The PDK used here is IHP SG13G2 with a modified .lib file: the timing, capacitance and power values were changed, while the .lef, .gds and wire RC files are unchanged. All results below are for the modified .lib, and differ from what the original PDK gives.

===== config.mk =====
export PLATFORM = ihp-sg13g2
export DESIGN_NAME = isqr_seq_flat
export DESIGN_NICKNAME = d
export VERILOG_FILES = /design/src/rtl/isqr_pkg.sv /design/src/rtl/isqr_seq_if.sv /design/src/rtl/isqr_range_cmp.sv /design/src/rtl/isqr_seq.sv /design/src/flat_wrapper.sv
export SDC_FILE = /design/constraint.sdc
export NUM_CORES = 1
export LEC_CHECK = 0
export ABC_CLOCK_PERIOD_IN_PS = 3800
export BUFFER_PORTS_ARGS = -buffer_cell sg13g2_buf_4
export CAP_MARGIN = 20
export CORE_MARGIN = 30
export CORE_UTILIZATION = 40
export CTS_CLUSTER_DIAMETER = 200
export DETAILED_ROUTE_END_ITERATION = 12
export LIB_FILES = /design/modified/sg13g2_stdcell_typ_1p20V_25C.lib
export SYNTH_ARGS = -nofsm -noshare
export SYNTH_HDL_FRONTEND = slang
export SYNTH_HIERARCHICAL = 1
export SYNTH_SLANG_ARGS = --single-unit

===== constraint.sdc =====
create_clock -name clk -period 3.8 [get_ports clk]
set_input_delay 0.19 -clock clk [delete_from_list [all_inputs] [get_ports clk]]
set_output_delay 0.19 -clock clk [all_outputs]
set_load 0.1 [all_outputs]

===== src/rtl/isqr_pkg.sv =====
`default_nettype none
// ============================================================================
// Module  : isqr_pkg
// Brief   : Shared widths and FSM state type for the sequential squarer.
// Revision: 1.0 - initial release
// ============================================================================
package isqr_pkg;

  localparam int ISQR_W   = 11;
  localparam int ISQR_SQW = 2 * ISQR_W;

  typedef enum logic [1:0] {
    IDLE = 2'd0,
    CALC = 2'd1,
    DONE = 2'd2
  } isqr_state_t;

endpackage
`default_nettype wire


===== src/rtl/isqr_seq_if.sv =====
`default_nettype none
// ============================================================================
// Module  : isqr_seq_if
// Brief   : Operand/result handshake bundle; x/ok exist with SQR_RANGE_CHECK_EN.
// Revision: 1.0 - initial release
// ============================================================================
interface isqr_seq_if #(
  parameter int W = isqr_pkg::ISQR_W
);

  logic           in_valid;
  logic           in_ready;
  logic [W-1:0]   r;
  logic           out_valid;
  logic           out_ready;
  logic [2*W-1:0] sq;
`ifdef SQR_RANGE_CHECK_EN
  logic [2*W-1:0] x;
  logic           ok;

  modport master (
    output in_valid, r, x, out_ready,
    input  in_ready, out_valid, sq, ok
  );

  modport slave (
    input  in_valid, r, x, out_ready,
    output in_ready, out_valid, sq, ok
  );
`else
  modport master (
    output in_valid, r, out_ready,
    input  in_ready, out_valid, sq
  );

  modport slave (
    input  in_valid, r, out_ready,
    output in_ready, out_valid, sq
  );
`endif

endinterface
`default_nettype wire


===== src/rtl/isqr_range_cmp.sv =====
`default_nettype none
// ============================================================================
// Module  : isqr_range_cmp
// Brief   : ok = sq <= x < sq + 2r + 1, i.e. r is the floor root of x.
//           Built only with SQR_RANGE_CHECK_EN.
// Revision: 1.0 - initial release
// ============================================================================
`ifdef SQR_RANGE_CHECK_EN
module isqr_range_cmp
  import isqr_pkg::*;
#(
  parameter int W = ISQR_W
) (
  input  logic [2*W-1:0] sq,
  input  logic [W-1:0]   r,
  input  logic [2*W-1:0] x,
  output logic           ok
);

  logic [2*W:0] w_sq;
  logic [2*W:0] w_x;
  logic [2*W:0] w_hi;

  assign w_sq = {1'b0, sq};
  assign w_x  = {1'b0, x};
  // {r,1} is 2r+1; the extra top bit keeps (2^W-1)^2 + 2^(W+1) - 1 exact
  assign w_hi = w_sq + {{W{1'b0}}, r, 1'b1};
  assign ok   = (w_sq <= w_x) && (w_x < w_hi);

endmodule
`endif
`default_nettype wire


===== src/rtl/isqr_seq.sv =====
`default_nettype none
// ============================================================================
// Module  : isqr_seq
// Brief   : Shift-add squarer, one multiplier bit per clock, valid/ready on
//           both sides. Optional floor-root check under SQR_RANGE_CHECK_EN.
// Revision: 1.0 - initial release
// ============================================================================
module isqr_seq
  import isqr_pkg::*;
#(
  parameter int W = ISQR_W
) (
  input  logic       clk,
  input  logic       rst,
  isqr_seq_if.slave  bus
);

  localparam int CW = (W > 1) ? $clog2(W) : 1;

  isqr_state_t    r_state;
  logic [W-1:0]   r_mplier;
  logic [2*W-1:0] r_mcand;
  logic [2*W-1:0] r_acc;
  logic [2*W-1:0] r_sq;
  logic [CW-1:0]  r_cnt;
  logic           r_in_ready;
  logic           r_out_valid;
  logic [2*W-1:0] w_sum;
`ifdef SQR_RANGE_CHECK_EN
  logic [W-1:0]   r_root;
  logic [2*W-1:0] r_x;
  logic           w_ok;
`endif

  assign w_sum = r_mplier[0] ? (r_acc + r_mcand) : r_acc;

  always_ff @(posedge clk or posedge rst) begin
    if (rst) begin
      r_state     <= IDLE;
      r_mplier    <= '0;
      r_mcand     <= '0;
      r_acc       <= '0;
      r_sq        <= '0;
      r_cnt       <= '0;
      r_in_ready  <= 1'b1;
      r_out_valid <= 1'b0;
`ifdef SQR_RANGE_CHECK_EN
      r_root      <= '0;
      r_x         <= '0;
`endif
    end else begin
      case (r_state)
        IDLE: begin
          if (bus.in_valid) begin
            r_mplier   <= bus.r;
            r_mcand    <= {{W{1'b0}}, bus.r};
            r_acc      <= '0;
            r_cnt      <= CW'(W - 1);
            r_in_ready <= 1'b0;
            r_state    <= CALC;
`ifdef SQR_RANGE_CHECK_EN
            r_root     <= bus.r;
            r_x        <= bus.x;
`endif
          end
        end
        CALC: begin
          r_acc    <= w_sum;
          r_mcand  <= r_mcand << 1;
          r_mplier <= r_mplier >> 1;
          r_cnt    <= r_cnt - 1'b1;
          // No early exit on a zero multiplier: latency is always W edges
          if (r_cnt == '0) begin
            r_sq        <= w_sum;
            r_out_valid <= 1'b1;
            r_state     <= DONE;
          end
        end
        DONE: begin
          if (bus.out_ready) begin
            r_out_valid <= 1'b0;
            r_in_ready  <= 1'b1;
            r_state     <= IDLE;
          end
        end
        default: begin
          r_out_valid <= 1'b0;
          r_in_ready  <= 1'b1;
          r_state     <= IDLE;
        end
      endcase
    end
  end

  assign bus.in_ready  = r_in_ready;
  assign bus.out_valid = r_out_valid;
  assign bus.sq        = r_sq;

`ifdef SQR_RANGE_CHECK_EN
  isqr_range_cmp #(
    .W (W)
  ) u_range_cmp (
    .sq (r_sq),
    .r  (r_root),
    .x  (r_x),
    .ok (w_ok)
  );

  assign bus.ok = r_out_valid & w_ok;
`endif

endmodule
`default_nettype wire


===== src/flat_wrapper.sv =====
// flat-port wrapper written by rule: the top's interface ports become plain ports
module isqr_seq_flat import isqr_pkg::*;
#(
  parameter int W = ISQR_W
)
  (clk, rst, bus_in_valid, bus_r, bus_out_ready, bus_in_ready, bus_out_valid, bus_sq);
  isqr_seq_if #(.W(W)) bus_i ();
  input  logic clk;
  input  logic rst;
  input wire logic [$bits(bus_i.in_valid)-1:0] bus_in_valid;
  input wire logic [$bits(bus_i.r)-1:0] bus_r;
  input wire logic [$bits(bus_i.out_ready)-1:0] bus_out_ready;
  output wire logic [$bits(bus_i.in_ready)-1:0] bus_in_ready;
  output wire logic [$bits(bus_i.out_valid)-1:0] bus_out_valid;
  output wire logic [$bits(bus_i.sq)-1:0] bus_sq;
  assign bus_i.in_valid = bus_in_valid;
  assign bus_i.r = bus_r;
  assign bus_i.out_ready = bus_out_ready;
  assign bus_in_ready = bus_i.in_ready;
  assign bus_out_valid = bus_i.out_valid;
  assign bus_sq = bus_i.sq;
  isqr_seq #(.W(W)) u_core (.clk(clk), .rst(rst), .bus(bus_i));
endmodule

===== ihp-sg13g2_excerpts/config.mk =====
# Excerpt of ihp-sg13g2/config.mk
# The design's config.mk overrides what is set with ?=.
export DONT_USE_CELLS += \
sg13g2_lgcp_1 \
sg13g2_sighold \
sg13g2_slgcp_1 \
sg13g2_dfrbp_2
export CORE_MARGIN ?= 17.5
export PLACE_DENSITY ?= 0.65
export MIN_ROUTING_LAYER    ?= Metal2
export MAX_ROUTING_LAYER    ?= Metal5

===== ihp-sg13g2_excerpts/tech.lef =====
# Excerpt of ihp-sg13g2/lef/sg13g2_tech.lef
LAYER Metal2
  TYPE ROUTING ;
  DIRECTION VERTICAL ;
  PITCH 0.48 ;
  WIDTH 0.20 ;
END Metal2
LAYER Metal3
  TYPE ROUTING ;
  DIRECTION HORIZONTAL ;
  PITCH 0.42 ;
  WIDTH 0.20 ;
END Metal3
LAYER Metal4
  TYPE ROUTING ;
  DIRECTION VERTICAL ;
  PITCH 0.48 ;
  WIDTH 0.20 ;
END Metal4
LAYER Metal5
  TYPE ROUTING ;
  DIRECTION HORIZONTAL ;
  PITCH 0.42 ;
  WIDTH 0.20 ;
END Metal5
# Excerpt of ihp-sg13g2/lef/sg13g2_stdcell.lef
SITE CoreSite
  CLASS CORE ;
  SIZE 0.48 BY 3.78 ;
END CoreSite

===== ihp-sg13g2_excerpts/setRC.tcl =====
# Excerpt of ihp-sg13g2/setRC.tcl
# kohm/um and pF/um, for estimates until the routed wires are extracted.
set_layer_rc -layer Metal2 -resistance 2.53519E-03 -capacitance 1.69121E-04
set_layer_rc -layer Metal3 -resistance 1.54329E-03 -capacitance 1.82832E-04
set_layer_rc -layer Metal4 -resistance 6.31424E-04 -capacitance 1.66454E-04
set_layer_rc -layer Metal5 -resistance 6.84051E-04 -capacitance 8.57431E-05
set_wire_rc -signal -resistance 2.07259E-03 -capacitance 1.73072E-04
set_wire_rc -clock -resistance 2.48603E-03 -capacitance 1.44812E-04

===== ihp-sg13g2_excerpts/modified/cells.lib =====
/* modified .lib (not the original values) */
/* An excerpt, not the whole library; the values are the modified ones that the flow read. Cells:
   for some kinds of gate, the type with the most total area after synthesis of run 1. Some cells of
   the worst setup path after layout of run 1 are included. Delay tables are given for some arcs of
   that path, cut to the rows and columns near its slews and loads. Where several tables fit an
   arc's edges, the slowest sets its delay; tables that set no delay on this path are left out. The
   other tables are samples, cut to their first index points. Other cells, attributes and tables are
   omitted. */
/* /design/modified/sg13g2_stdcell_typ_1p20V_25C.lib (modified) */
library (sg13g2_stdcell_typ_1p20V_25C) {
  delay_model : table_lookup;
  capacitive_load_unit (1,pf);
  leakage_power_unit : "1pW";
  time_unit : "1ns";
  voltage_unit : "1V";
  input_threshold_pct_fall : 50;
  input_threshold_pct_rise : 50;
  nom_voltage : 1.2;
  output_threshold_pct_fall : 50;
  output_threshold_pct_rise : 50;
  slew_lower_threshold_pct_fall : 20;
  slew_lower_threshold_pct_rise : 20;
  slew_upper_threshold_pct_fall : 80;
  slew_upper_threshold_pct_rise : 80;
  power_lut_template (POWER_7x7ds1) {
    variable_1 : input_transition_time;
    variable_2 : total_output_net_capacitance;
  }
  lu_table_template (TIMING_DELAY_7x7ds1) {
    variable_1 : input_net_transition;
    variable_2 : total_output_net_capacitance;
  }
  power_lut_template (passive_POWER_7x1ds1) {
    variable_1 : input_transition_time;
  }
  cell (sg13g2_a21oi_1) {
    area : 9.072;
    cell_leakage_power : 151.11;
    pin (Y) {
      direction : "output";
      function : "!((A1*A2)+B1)";
    }
    pin (A1) {
      direction : "input";
      capacitance : 0.00280295;
      rise_capacitance : 0.00277691;
      fall_capacitance : 0.00282899;
    }
    pin (A2) {
      direction : "input";
      capacitance : 0.00283603;
      rise_capacitance : 0.00287911;
      fall_capacitance : 0.00279294;
    }
    pin (B1) {
      direction : "input";
      capacitance : 0.00267681;
      rise_capacitance : 0.00274238;
      fall_capacitance : 0.00261124;
    }
  }
  cell (sg13g2_a22oi_1) {
    area : 10.8486;
    pin (Y) {
      direction : "output";
      function : "!((A1*A2)+(B1*B2))";
      timing () {
        related_pin : "B1";
        timing_sense : negative_unate;
        timing_type : combinational;
        when : "(A1 * !A2)";
        cell_fall (TIMING_DELAY_7x7ds1) {
          index_1 ("0.0186, 0.0966, 0.174");
          index_2 ("0.001, 0.0234");
          values ( \
            "0.0349677, 0.117945", \
            "0.0579158, 0.1511", \
            "0.0718671, 0.179207" \
          );
        }
      }
    }
    pin (A1) {
      direction : "input";
      capacitance : 0.00288636;
      rise_capacitance : 0.00286493;
      fall_capacitance : 0.00290778;
    }
    pin (A2) {
      direction : "input";
      capacitance : 0.00287899;
      rise_capacitance : 0.00292677;
      fall_capacitance : 0.00283123;
    }
    pin (B1) {
      direction : "input";
      capacitance : 0.00282522;
      rise_capacitance : 0.0029528;
      fall_capacitance : 0.00269765;
    }
    pin (B2) {
      direction : "input";
      capacitance : 0.00280431;
      rise_capacitance : 0.00286327;
      fall_capacitance : 0.00274536;
    }
  }
  cell (sg13g2_and2_1) {
    area : 9.072;
    cell_leakage_power : 148.619;
    pin (X) {
      direction : "output";
      function : "(A*B)";
      timing () {
        related_pin : "B";
        timing_sense : positive_unate;
        timing_type : combinational;
        cell_fall (TIMING_DELAY_7x7ds1) {
          index_1 ("0.0966, 0.174");
          index_2 ("0.001, 0.0234");
          values ( \
            "0.108076, 0.172069", \
            "0.134157, 0.199646" \
          );
        }
      }
    }
    pin (A) {
      direction : "input";
      capacitance : 0.00226288;
      rise_capacitance : 0.00226449;
      fall_capacitance : 0.00226126;
    }
    pin (B) {
      direction : "input";
      capacitance : 0.00225715;
      rise_capacitance : 0.00230465;
      fall_capacitance : 0.00220964;
    }
  }
  cell (sg13g2_buf_1) {
    area : 7.2576;
    cell_leakage_power : 138.999;
    pin (X) {
      direction : "output";
      function : "A";
      timing () {
        related_pin : "A";
        timing_sense : positive_unate;
        timing_type : combinational;
        cell_rise (TIMING_DELAY_7x7ds1) {
          index_1 ("0.0186, 0.0966, 0.174");
          index_2 ("0.001, 0.0234");
          values ( \
            "0.0511919, 0.118774", \
            "0.0854635, 0.153705", \
            "0.106902, 0.175902" \
          );
        }
      }
    }
    pin (A) {
      direction : "input";
      capacitance : 0.00176544;
      rise_capacitance : 0.00178833;
      fall_capacitance : 0.00174256;
    }
  }
  cell (sg13g2_dfrbpq_1) {
    area : 48.9888;
    cell_leakage_power : 786.195;
    pin (Q) {
      direction : "output";
      function : "IQ";
      timing () {
        related_pin : "CLK";
        timing_sense : non_unate;
        timing_type : rising_edge;
        cell_rise (TIMING_DELAY_7x7ds1) {
          index_1 ("0.0186, 0.0966");
          index_2 ("0.001, 0.0234, 0.039, 0.0648");
          values ( \
            "0.178196, 0.252574, 0.301954, 0.383886", \
            "0.221027, 0.29606, 0.345573, 0.427096" \
          );
        }
      }
    }
    pin (CLK) {
      direction : "input";
      capacitance : 0.00301895;
      rise_capacitance : 0.00323659;
      fall_capacitance : 0.00276504;
      internal_power () {
        rise_power (passive_POWER_7x1ds1) {
          index_1 ("0.0186, 0.0966");
          values ( \
            "0.00751182, 0.00724914" \
          );
        }
      }
    }
    pin (D) {
      direction : "input";
      capacitance : 0.00154739;
      rise_capacitance : 0.00153639;
      fall_capacitance : 0.00155839;
    }
    pin (RESET_B) {
      direction : "input";
      capacitance : 0.00554446;
      rise_capacitance : 0.00555528;
      fall_capacitance : 0.00553543;
    }
    ff (IQ,IQN) {
      clear : "RESET_B'";
      clocked_on : "CLK";
      next_state : "D";
    }
  }
  cell (sg13g2_inv_1) {
    area : 5.4432;
    cell_leakage_power : 64.8933;
    pin (Y) {
      direction : "output";
      function : "!(A)";
      timing () {
        related_pin : "A";
        timing_sense : negative_unate;
        timing_type : combinational;
        cell_rise (TIMING_DELAY_7x7ds1) {
          index_1 ("0.0186, 0.0966, 0.174");
          index_2 ("0.001, 0.0234, 0.039");
          values ( \
            "0.0183026, 0.0755582, 0.114042", \
            "0.0354517, 0.113367, 0.153384", \
            "0.0440188, 0.143317, 0.188001" \
          );
        }
      }
    }
    pin (A) {
      direction : "input";
      capacitance : 0.0030395;
      rise_capacitance : 0.00309435;
      fall_capacitance : 0.00298465;
    }
  }
  cell (sg13g2_mux2_1) {
    area : 18.144;
    cell_leakage_power : 238.949;
    pin (X) {
      direction : "output";
      function : "(!S*A0)+(S*A1)";
      timing () {
        related_pin : "A0";
        timing_sense : positive_unate;
        timing_type : combinational;
        cell_fall (TIMING_DELAY_7x7ds1) {
          index_1 ("0.0186, 0.0966, 0.174");
          index_2 ("0.001, 0.0234");
          values ( \
            "0.0903824, 0.159603", \
            "0.119768, 0.190003", \
            "0.142031, 0.214374" \
          );
        }
      }
    }
    pin (A0) {
      direction : "input";
      capacitance : 0.00239127;
      rise_capacitance : 0.00242779;
      fall_capacitance : 0.00235475;
    }
    pin (A1) {
      direction : "input";
      capacitance : 0.00248076;
      rise_capacitance : 0.00251713;
      fall_capacitance : 0.0024444;
    }
    pin (S) {
      direction : "input";
      capacitance : 0.00434327;
      rise_capacitance : 0.00438307;
      fall_capacitance : 0.00430347;
    }
  }
  cell (sg13g2_nand2_1) {
    area : 7.2576;
    cell_leakage_power : 108.869;
    pin (Y) {
      direction : "output";
      function : "!(A*B)";
      internal_power () {
        related_pin : "B";
        rise_power (POWER_7x7ds1) {
          index_1 ("0.0186, 0.0966, 0.174");
          index_2 ("0.001, 0.0234, 0.039");
          values ( \
            "0.00153452, 0.00165058, 0.00163117", \
            "0.00141451, 0.0015435, 0.00154758", \
            "0.00150603, 0.00149498, 0.00152418" \
          );
        }
      }
    }
    pin (A) {
      direction : "input";
      capacitance : 0.00268391;
      rise_capacitance : 0.00272271;
      fall_capacitance : 0.00264512;
    }
    pin (B) {
      direction : "input";
      capacitance : 0.00276965;
      rise_capacitance : 0.00287931;
      fall_capacitance : 0.00265999;
    }
  }
  cell (sg13g2_nand4_1) {
    area : 10.8864;
    pin (Y) {
      direction : "output";
      function : "!(A*B*C*D)";
      timing () {
        related_pin : "A";
        timing_sense : negative_unate;
        timing_type : combinational;
        cell_fall (TIMING_DELAY_7x7ds1) {
          index_1 ("0.0186, 0.0966, 0.174");
          index_2 ("0.001, 0.0234, 0.039");
          values ( \
            "0.0428566, 0.177157, 0.269036", \
            "0.0624629, 0.202126, 0.294349", \
            "0.0762773, 0.227059, 0.319862" \
          );
        }
      }
    }
    pin (A) {
      direction : "input";
      capacitance : 0.00267006;
      rise_capacitance : 0.0026993;
      fall_capacitance : 0.00264081;
    }
    pin (B) {
      direction : "input";
      capacitance : 0.00279962;
      rise_capacitance : 0.00288949;
      fall_capacitance : 0.00270973;
    }
    pin (C) {
      direction : "input";
      capacitance : 0.00281704;
      rise_capacitance : 0.00291873;
      fall_capacitance : 0.00271534;
    }
    pin (D) {
      direction : "input";
      capacitance : 0.00278939;
      rise_capacitance : 0.00290278;
      fall_capacitance : 0.002676;
    }
  }
  cell (sg13g2_nor2_1) {
    area : 7.2576;
    cell_leakage_power : 80.4358;
    pin (Y) {
      direction : "output";
      function : "!(A+B)";
      timing () {
        related_pin : "A";
        timing_sense : negative_unate;
        timing_type : combinational;
        cell_rise (TIMING_DELAY_7x7ds1) {
          index_1 ("0.0186, 0.0966, 0.174");
          index_2 ("0.001, 0.0234");
          values ( \
            "0.049079, 0.202313", \
            "0.0767644, 0.238727", \
            "0.0918076, 0.270499" \
          );
        }
      }
    }
    pin (A) {
      direction : "input";
      capacitance : 0.00240214;
      rise_capacitance : 0.00237962;
      fall_capacitance : 0.00242465;
    }
    pin (B) {
      direction : "input";
      capacitance : 0.00230606;
      rise_capacitance : 0.00236429;
      fall_capacitance : 0.00224782;
    }
  }
  cell (sg13g2_o21ai_1) {
    area : 9.072;
    cell_leakage_power : 126.64;
    pin (Y) {
      direction : "output";
      function : "!((A1+A2)*B1)";
      timing () {
        related_pin : "A2";
        timing_sense : negative_unate;
        timing_type : combinational;
        cell_rise (TIMING_DELAY_7x7ds1) {
          index_1 ("0.0186, 0.0966");
          index_2 ("0.001, 0.0234, 0.039, 0.0648");
          values ( \
            "0.0473719, 0.175255, 0.262226, 0.405897", \
            "0.0711969, 0.204114, 0.29137, 0.435137" \
          );
        }
      }
      internal_power () {
        related_pin : "B1";
        rise_power (POWER_7x7ds1) {
          index_1 ("0.0186, 0.0966, 0.174");
          index_2 ("0.001, 0.0234, 0.039");
          values ( \
            "0.00148448, 0.00193465, 0.00192797", \
            "0.00135005, 0.00172776, 0.00176192", \
            "0.00148002, 0.00160096, 0.00172048" \
          );
        }
      }
    }
    pin (A1) {
      direction : "input";
      capacitance : 0.00296696;
      rise_capacitance : 0.00304848;
      fall_capacitance : 0.00288545;
    }
    pin (A2) {
      direction : "input";
      capacitance : 0.00293973;
      rise_capacitance : 0.00310424;
      fall_capacitance : 0.00277522;
    }
    pin (B1) {
      direction : "input";
      capacitance : 0.00282447;
      rise_capacitance : 0.00290367;
      fall_capacitance : 0.00274528;
    }
  }
  cell (sg13g2_or3_1) {
    area : 12.7008;
    cell_leakage_power : 176.788;
    pin (X) {
      direction : "output";
      function : "(A+B+C)";
      timing () {
        related_pin : "A";
        timing_sense : positive_unate;
        timing_type : combinational;
        cell_rise (TIMING_DELAY_7x7ds1) {
          index_1 ("0.0966, 0.174, 0.3294");
          index_2 ("0.001, 0.0234");
          values ( \
            "0.0790815, 0.130108", \
            "0.0999292, 0.151774", \
            "0.130534, 0.184309" \
          );
        }
      }
    }
    pin (A) {
      direction : "input";
      capacitance : 0.00259423;
      rise_capacitance : 0.00260481;
      fall_capacitance : 0.00258366;
    }
    pin (B) {
      direction : "input";
      capacitance : 0.00252763;
      rise_capacitance : 0.00256438;
      fall_capacitance : 0.00249088;
    }
    pin (C) {
      direction : "input";
      capacitance : 0.00240308;
      rise_capacitance : 0.00249939;
      fall_capacitance : 0.00230678;
    }
  }
  cell (sg13g2_xnor2_1) {
    area : 14.5152;
    cell_leakage_power : 251.249;
    pin (Y) {
      direction : "output";
      function : "!(A^B)";
      timing () {
        related_pin : "A";
        timing_sense : non_unate;
        timing_type : combinational;
        cell_rise (TIMING_DELAY_7x7ds1) {
          index_1 ("0.0186, 0.0966");
          index_2 ("0.001, 0.0234, 0.039");
          values ( \
            "0.0456927, 0.156589, 0.232131", \
            "0.0688278, 0.18361, 0.259458" \
          );
        }
      }
    }
    pin (A) {
      direction : "input";
      capacitance : 0.0053407;
      rise_capacitance : 0.00537223;
      fall_capacitance : 0.00530917;
    }
    pin (B) {
      direction : "input";
      capacitance : 0.00483389;
      rise_capacitance : 0.00485413;
      fall_capacitance : 0.00481366;
    }
  }
}

(results with the modified .lib)
* The excerpt's cells in the synthesized netlist of run 1
** Instances and area
- dfrbpq_1 :: count 85, area of all instances 4164.0 um2
- o21ai_1 :: count 87, area of all instances 789.3 um2
- nand2_1 :: count 86, area of all instances 624.2 um2
- a21oi_1 :: count 48, area of all instances 435.5 um2
- buf_1 :: count 53, area of all instances 384.7 um2
- nor2_1 :: count 36, area of all instances 261.3 um2
- xnor2_1 :: count 17, area of all instances 246.8 um2
- a22oi_1 :: count 20, area of all instances 217.0 um2
- inv_1 :: count 36, area of all instances 196.0 um2
- and2_1 :: count 16, area of all instances 145.2 um2
- mux2_1 :: count 5, area of all instances 90.7 um2
- or3_1 :: count 7, area of all instances 88.9 um2
- nand4_1 :: count 8, area of all instances 87.1 um2
- other types (17) :: count 133, area of all instances 1553.1 um2
- all cells :: count 637, area of all instances 9283.5 um2

* Cell delays on the worst setup path of the routed design of run 1
Loads are pin plus wire capacitance. Wire resistance can move a delay away from a plain table lookup.
** Launch
- Kind :: register -> register
- Launch clock arrival :: 0.2770 ns
** Arcs
- dfrbpq_1 :: timing arc CLK -> Q, transitions rise -> rise, input wire delay 0.0000 ns, slew at the input 0.0284 ns, fanout 7, output load 0.0308 pF, cell delay 0.2813 ns, arrival at the output 0.5582 ns
- a22oi_1 :: timing arc B1 -> Y, transitions rise -> fall, input wire delay 0.0002 ns, slew at the input 0.1485 ns, fanout 2, output load 0.0082 pF, cell delay 0.1004 ns, arrival at the output 0.6588 ns
- o21ai_1 :: timing arc A2 -> Y, transitions fall -> rise, input wire delay 0.0001 ns, slew at the input 0.0742 ns, fanout 4, output load 0.0166 pF, cell delay 0.1559 ns, arrival at the output 0.8148 ns
- a21oi_1 :: timing arc A1 -> Y, transitions rise -> fall, input wire delay 0.0001 ns, slew at the input 0.1574 ns, fanout 2, output load 0.0080 pF, cell delay 0.1080 ns, arrival at the output 0.9228 ns
- o21ai_1 :: timing arc A2 -> Y, transitions fall -> rise, input wire delay 0.0001 ns, slew at the input 0.0758 ns, fanout 5, output load 0.0280 pF, cell delay 0.2220 ns, arrival at the output 1.1450 ns
- nand2_2 :: timing arc A -> Y, transitions rise -> fall, input wire delay 0.0008 ns, slew at the input 0.2431 ns, fanout 4, output load 0.0200 pF, cell delay 0.1014 ns, arrival at the output 1.2472 ns
- a221oi_1 :: timing arc A1 -> Y, transitions fall -> rise, input wire delay 0.0001 ns, slew at the input 0.0787 ns, fanout 4, output load 0.0174 pF, cell delay 0.2458 ns, arrival at the output 1.4931 ns
- or3_1 :: timing arc A -> X, transitions rise -> rise, input wire delay 0.0001 ns, slew at the input 0.2431 ns, fanout 1, output load 0.0056 pF, cell delay 0.1244 ns, arrival at the output 1.6176 ns
- nand4_1 :: timing arc A -> Y, transitions rise -> fall, input wire delay 0.0000 ns, slew at the input 0.0301 ns, fanout 3, output load 0.0164 pF, cell delay 0.1383 ns, arrival at the output 1.7559 ns
- and2_1 :: timing arc B -> X, transitions fall -> fall, input wire delay 0.0002 ns, slew at the input 0.1560 ns, fanout 1, output load 0.0030 pF, cell delay 0.1338 ns, arrival at the output 1.8899 ns
- mux2_1 :: timing arc A0 -> X, transitions fall -> fall, input wire delay 0.0000 ns, slew at the input 0.0276 ns, fanout 1, output load 0.0036 pF, cell delay 0.1017 ns, arrival at the output 1.9917 ns
** End of the path
- Data arrival time :: 1.9917 ns
- Data required time :: 3.9538 ns
- Slack :: 1.9621 ns

(results with the modified .lib)
==> results.toml, run 1 <==
[run_status]
status = "complete, but fails checks"
violations = "max-fanout violations"

[yosys]
netlist_instances = 637
synth_xor_area_frac = 0.0532
ys_warn_count = 4
synth_mux_area_frac = 0.00977
synth_cell_types = 30
syn-num-nets = 652
synth_comb_area_leader = "compound AO/OA/AOI/OAI gates"
synth_top_area_share = 0.449
synthTopCellsByArea = "dfrbpq_1 (45%), o21ai_1 (8.5%), nand2_1 (6.7%)"
ys_seq_elements = 85
ys_seq_area_frac = 0.449
syn-cell-area_um2 = 9280
yosys.area_share.simple = 0.201
synth-compound-area-share = 0.205
avgSynthCellArea_um2 = 14.6
synth_flop_cell = "dfrbpq_1"
yosys.area.top_type = "dfrbpq_1"

[placed_design]
postPlaceCellArea_um2 = 9660
place.gp.congestion = 0.494
io_buffers = 38
dp_cells = 661
dpl.hpwl_um = 13200

[cts]
root_buffer = "buf_8"
cts_buffers = 17
ctsResizeCount = 0
clock_latency_ns = 0.29
ctsHtreeMaxLevel = 4
cts_tree = "built"
cts_buffer_depth = 2
cts_hold_buf = 0
post-cts-setup-buffer-count = 0
clkSinkCount = 85
clk_pin_slew_ns = 0.03

[sta]
maxSlewHeadroom = 0.856
hold_viol_final = 0
finalMaxSlewViolations = 0
worstMarginPinSlew_ns = 0.362
drv_fanout = 1
rsz0062_at_grt = "no"
fmax_mhz = 544
min_period_ns = 1.84
fin_tns_setup_ns = 0
fin_crit_sh = 0.484
finalClockSkew_ns = 0.0122
holdWs_ns = 0.105
setup_violations = 0

[worst_hold_path]
hold_class = "input pin to flop"

[detailed_routing]
vias = 4457
firstDrtPassIters = 4
drt_iter0_drc = 196
drc_errors = 0
wl_per_cell_um = 25.0
ant_nets = 0
viasPerCell = 6.47
finalWirelength_um = 17200

[setup_path]
cp_max_fo = 7
cp-end-kind = "flop"
cp_cell_sequence = "a22oi_1 > o21ai_1 > a21oi_1 > o21ai_1 > nand2_2 > a221oi_1 > or3_1 > nand4_1 > and2_1 > mux2_1"
cp.required_ns = 3.95
arrival_ns = 1.99
cp-start-kind = "flop"
crit_top_cell = "o21ai_1"
cpPeakStageDelay_ns = 0.28
cp_slowest_cell = "dfrbpq_1"
worstSetupPathType = "flop to flop"

[pwr]
power.density_nw_per_um2 = 325
leakagePower_nw = 898
p_comb_frac = 0.391
seq_power_share = 0.400
p_sw_frac = 0.419
power.switching_mw = 1.43
p_int_mw = 1.98
clkPwrFrac = 0.209
ir_worst_vdd_mv = 2.14

[cells_and_area]
fin_cells = 689
area_growth_syn_to_layout_pct = 12.7
layout_common_cells = "o21ai_1 (87), nand2_1 (86), dfrbpq_1 (85)"
drive_above_1_share = 0.0856
num_antenna_cells = 0
stdcell_area_um2 = 10500
layout_commonest_cell = "o21ai_1"
nFillCells = 1370
fin_nets = 695

[global_routing]
grt_start_max_net_pins = 17
grt_overflow = 0
grt_pass1_vias = 4388
grtUsageTotal = 0.0519
antenna_found_initial = 0
grt_pass1_wl_um = 27500

[floorplanning]
dieWidth_um = 212
start_util = 0.405
core_um2 = 22900
tap_cells = 0
num_rows = 40
dieArea_um2 = 45100
die_h_um = 212
io_pins = 39

[run]
maxCapViolations = 0
## power by group through the flow
stage / logic (mW) / clock network (mW) / registers (mW)
after floorplan: 0.846 / 0 / 1.53
after global placement: 1.30 / 0 / 1.36
after detailed placement: 1.33 / 0 / 1.37
after CTS: 1.34 / 0.727 / 1.36
after global routing: 1.47 / 0.760 / 1.40
final: 1.33 / 0.712 / 1.36
## area by class of cell
cell class              count  area (um2)  area share
clock buffers              17         749      0.0716
flip-flops and latches     85        4160       0.398
clock inverters            11        59.9     0.00572
inverters                  36         196      0.0187
repair buffers             92         943      0.0901
multi-input cells         448        4350       0.416
## worst max-delay path, delay by kind of cell (launching register included)
kind / cells / cell delay [ns]
simple gates: 4 / 0.49
mux: 1 / 0.10
compound gates: 5 / 0.84
flops: 1 / 0.28
## sequential cells by signal (all words and copies together), names as in the netlist
signal	cells
u_core/r_acc	22
u_core/bus.in_ready	1
u_core/r_cnt	4
u_core/r_state	2
u_core/r_mplier	11
u_core/r_mcand	22
u_core/bus.sq	22
u_core/bus.out_valid	1
## logic make-up (layout without fill, tap and decap cells)
| group | count (synthesis) | count (layout) |
|---|---|---|
| buffers and inverters | 104 | 156 |
| XOR/XNOR | 34 | 34 |
| multiplexers | 5 | 5 |
| AO/OA/AOI/OAI | 190 | 190 |
| flip-flops | 85 | 85 |
| AND/OR/NAND/NOR | 219 | 219 |
## synthesized netlist by cell type (3+ instances only)
cell type	number
mux2_1	5
xor2_1	17
a221oi_1	8
nand3_1	10
or3_1	7
dfrbpq_1	85
o21ai_1	87
nand4_1	8
a21oi_1	48
buf_8	3
a22oi_1	20
xnor2_1	17
and2_1	16
nand2_1	86
or2_1	7
inv_1	36
a21o_1	26
nand2b_1	7
buf_2	11
buf_1	53
nor2_1	36
nor3_1	27
nand3b_1	7
## final timing paths
path / cells past startpoint / end / slack (ns) / from
max: 10 / u_core/r_acc[20] / 1.96 / u_core/r_mcand[0]
max reg2reg: 10 / u_core/r_acc[20] / 1.96 / u_core/r_mcand[0]
min in group asynchronous: 2 / u_core/r_cnt[3] / 0.26 / rst
min reg2reg: 2 / u_core/bus.sq[19] / 0.29 / u_core/bus.sq[19]
max in group asynchronous: 6 / u_core/bus.sq[7] / 2.52 / rst
min: 3 / u_core/r_mcand[0] / 0.11 / bus_r[0]
## per-layer routing
metal	wire, um	vias up	GRT usage
Metal5	6	-	0
Metal4	315	2	0.0000972
Metal3	8070	94	0.0868
Metal2	8830	2049	0.125
Metal1	-	2312	-
## through the flow
| step | util | power, mW | setup slack, ns |
|---|---|---|---|
| 2_1_floorplan | - | 2.37 | 1.91 |
| 3_3_place_gp | 0.421 | 2.65 | 2.05 |
| 3_5_place_dp | 0.421 | 2.70 | 2.00 |
| 4_1_cts | 0.456 | 3.43 | 1.98 |
| 5_1_grt | 0.456 | 3.63 | 1.80 |
| 6_report | 0.456 | 3.40 | 1.96 |
Power figures use the tool's default switching activity.
==> run 2: changes to the inputs <==
ABC_AREA = 1   (was unset)
ABC_CLOCK_PERIOD_IN_PS = 1880   (was 3800)
clock period = 1.88 ns   (was 3.8 ns; I/O delays follow)
(results with the modified .lib)
==> run 2 against run 1 <==
  * The run still ends with max-fanout violations unresolved
  * Via count shrank 10%
  * Total power rose by 120%
  * Final area down 4.9%
  * Count of clock-buffer cells in the layout unchanged
  * Die area down 7.1%
  * Register-to-register slack worse by 1.7 ns
  * Sequential cell count unchanged
  * Clock power is 99% higher
  * Critical endpoint is now u_core/r_acc[21]
==> results.toml, run 2 <==
[setup_path]
reg2reg_slack_ns = 0.28
critPathTopFamily = "simple AND/OR/NAND/NOR gates"
rr_startpoint = "u_core/r_mcand[0]"
cp-end-kind = "flop"
cpPeakStageDelay_ns = 0.26
cp_slowest_cell = "dfrbpq_1"
cp_cell_sequence = "nand2_2 > o21ai_1 > nand2_2 > nand2_2 > nand2_2 > nand2b_2 > nand3_1 > nand2_2 > nand3_1 > nand2_1 > nand3_1 > nand2_1 > nand3_1 > nand2_2 > nand3_1 > nand2_2 > nand2_2 > nand2_2 > nand2_2 > nand3_1 > nand3_1 > nand2_2 > nand3_1 > nand2_1"
worst-path-buf-inv = 0
r2r_end = "u_core/r_acc[21]"
arrival_ns = 1.74
worstSetupPathType = "flop to flop"
cp-start-kind = "flop"
crit_top_cell = "nand2_2"
r2r_cells = 24
cp_max_fo = 4
cp.required_ns = 2.02

[global_routing]
grt_overflow = 0
grtUsageTotal = 0.0519
grt_pass1_vias = 4147
antenna_found_initial = 0
grt_pass1_wl_um = 25400
grt_start_max_net_pins = 17

[detailed_routing]
vias = 4006
top_layer = "Metal4"
wl_metal2_um = 8380
drt_iter0_drc = 201
firstDrtPassIters = 4
wl_per_cell_um = 22.5
ant_nets = 0
finalWirelength_um = 15700
viasPerCell = 5.75
drc_errors = 0
wl_metal4_um = 317
route.metal3.wl_um = 6970

[cells_and_area]
fin_cells = 697
fin_nets = 703
reg.largest.list = "u_core/bus.sq (22), u_core/r_acc (22), u_core/r_mcand (22)"
area_growth_syn_to_layout_pct = 18.8
layout_common_cells = "nand2_1 (140), o21ai_1 (124), inv_1 (108)"
nFillCells = 1215
seq_area_um2 = 4160
multi_input_area_um2 = 3490
drive_above_1_share = 0.123
num_antenna_cells = 0
layout_commonest_cell = "nand2_1"

[sta]
worstMarginPinSlew_ns = 0.254
setup_violations = 0
drv_fanout = 1
fmax_mhz = 624
fin_crit_sh = 0.853
finalMaxSlewViolations = 0
hold_viol_final = 0
fin_tns_setup_ns = 0
finalClockSkew_ns = 0.00310
min_period_ns = 1.60
maxSlewHeadroom = 0.899
rsz0062_at_grt = "no"
fin_ws_ns = 0.276

[cts]
cts_buffers = 17
clkSinkCount = 85
root_buffer = "buf_8"
ctsResizeCount = 0
clk_pin_slew_ns = 0.03
ctsHtreeMaxLevel = 4
clock_latency_ns = 0.27
cts_buffer_depth = 2
cts_tree = "built"

[floorplanning]
core_um2 = 20700
die_h_um = 205
num_rows = 38
dieWidth_um = 205
dieArea_um2 = 41900
start_util = 0.405
tap_cells = 0
io_pins = 39

[run_status]
status = "complete, but fails checks"
violations = "max-fanout violations"

[yosys]
synth_top_area_share = 0.497
netlist_instances = 599
ys_warn_count = 4
syn-cell-area_um2 = 8380
ys_seq_elements = 85
synthTopCellsByArea = "dfrbpq_1 (50%), o21ai_1 (13%), nand2_1 (12%)"
yosysMostFrequentCell = "nand2_1"
yosys.area.top_type = "dfrbpq_1"
avgSynthCellArea_um2 = 14.0
synth_cell_types = 23
synthTopCellsByCount = "nand2_1 (140), o21ai_1 (124), inv_1 (97)"
synth_flop_cell = "dfrbpq_1"
ys_seq_area_frac = 0.497
syn-num-nets = 614

[placed_design]
pre_cts_slack_ns = 0.286
dpl.hpwl_um = 12300
io_buffers = 38
place.gp.congestion = 0.489
dp_cells = 668

[worst_hold_path]
hold_class = "input pin to flop"
holdCritStartpoint = "bus_r[10]"
min_to = "u_core/r_mplier[10]"
hold_path_depth = 3

[run]
maxCapViolations = 0

[pwr]
ir_worst_vdd_mv = 6.65
leakagePower_nw = 787
power.density_nw_per_um2 = 762
==> run 2: how the worst max path moves through the flow <==
| stage | from | to | slack, ns | cells past startpoint |
|---|---|---|---|---|
| floorplan | rst | u_core/bus.in_ready | 0.09 | 1 |
| global placement | u_core/r_mcand[0] | u_core/bus.sq[20] | 0.37 | 22 |
| detailed placement | u_core/r_mcand[0] | u_core/bus.sq[21] | 0.29 | 24 |
| CTS | u_core/r_mcand[0] | u_core/r_acc[21] | 0.27 | 24 |
| global route | u_core/r_mcand[0] | u_core/bus.sq[20] | 0.12 | 22 |
| finish | u_core/r_mcand[0] | u_core/r_acc[21] | 0.28 | 24 |
==> run 2: metal layers <==
layer,vias to the layer above,track usage
Metal1,2164,-
Metal2,1783,0.128
Metal3,59,0.0841
Metal4,0,0
Metal5,-,0
==> run 2: area by class of cell <==
class	count	area share
sequential	85	0.418
multi-input combinational	394	0.351
timing repair buffer	93	0.0964
clock buffer	17	0.0753
inverter	97	0.0530
clock inverter	11	0.00601
==> run 2: kinds of logic (layout without fill, tap and decap cells) <==
kind of cell    Yosys count  in the layout  synth area share
simple gates            229            229             0.223
compound gates          150            150             0.167
mux                       1              1           0.00217
xor+xnor                 14             14            0.0243
buf+inv                 120            218            0.0858
flops                    85             85             0.497
==> run 2: power by group <==
group	switching (mW)	internal [mW]
clock	0.560	0.860
combinational	2.50	0.912
sequential	0.301	2.46
==> run 2: timing repair <==
item,4_1_cts,5_1_grt
hold buffers,1,0
hold endpoints to repair,1,0
setup buffers,0,0
==> run 2: worst min-delay path: cells and delay by family <==
family	cells	cell delay, ns
AND/OR/NAND/NOR	1	0.05
buffers and inverters	1	0.06
AO/OA/AOI/OAI	1	0.06
==> run 2: per-stage QoR <==
step | cell area, um2 | hold WS, ns | utilization | total power, mW
detailed placement | 9130 | 0.289 | 0.441 | 6.20
floorplan | 8380 | 0.203 | - | 5.30
finish | 9960 | 0.0318 | 0.481 | 7.59
global route | 9960 | 0.00648 | 0.481 | 8.19
CTS | 9960 | 0.0190 | 0.481 | 7.66
global placement | 9130 | 0.277 | 0.441 | 6.10
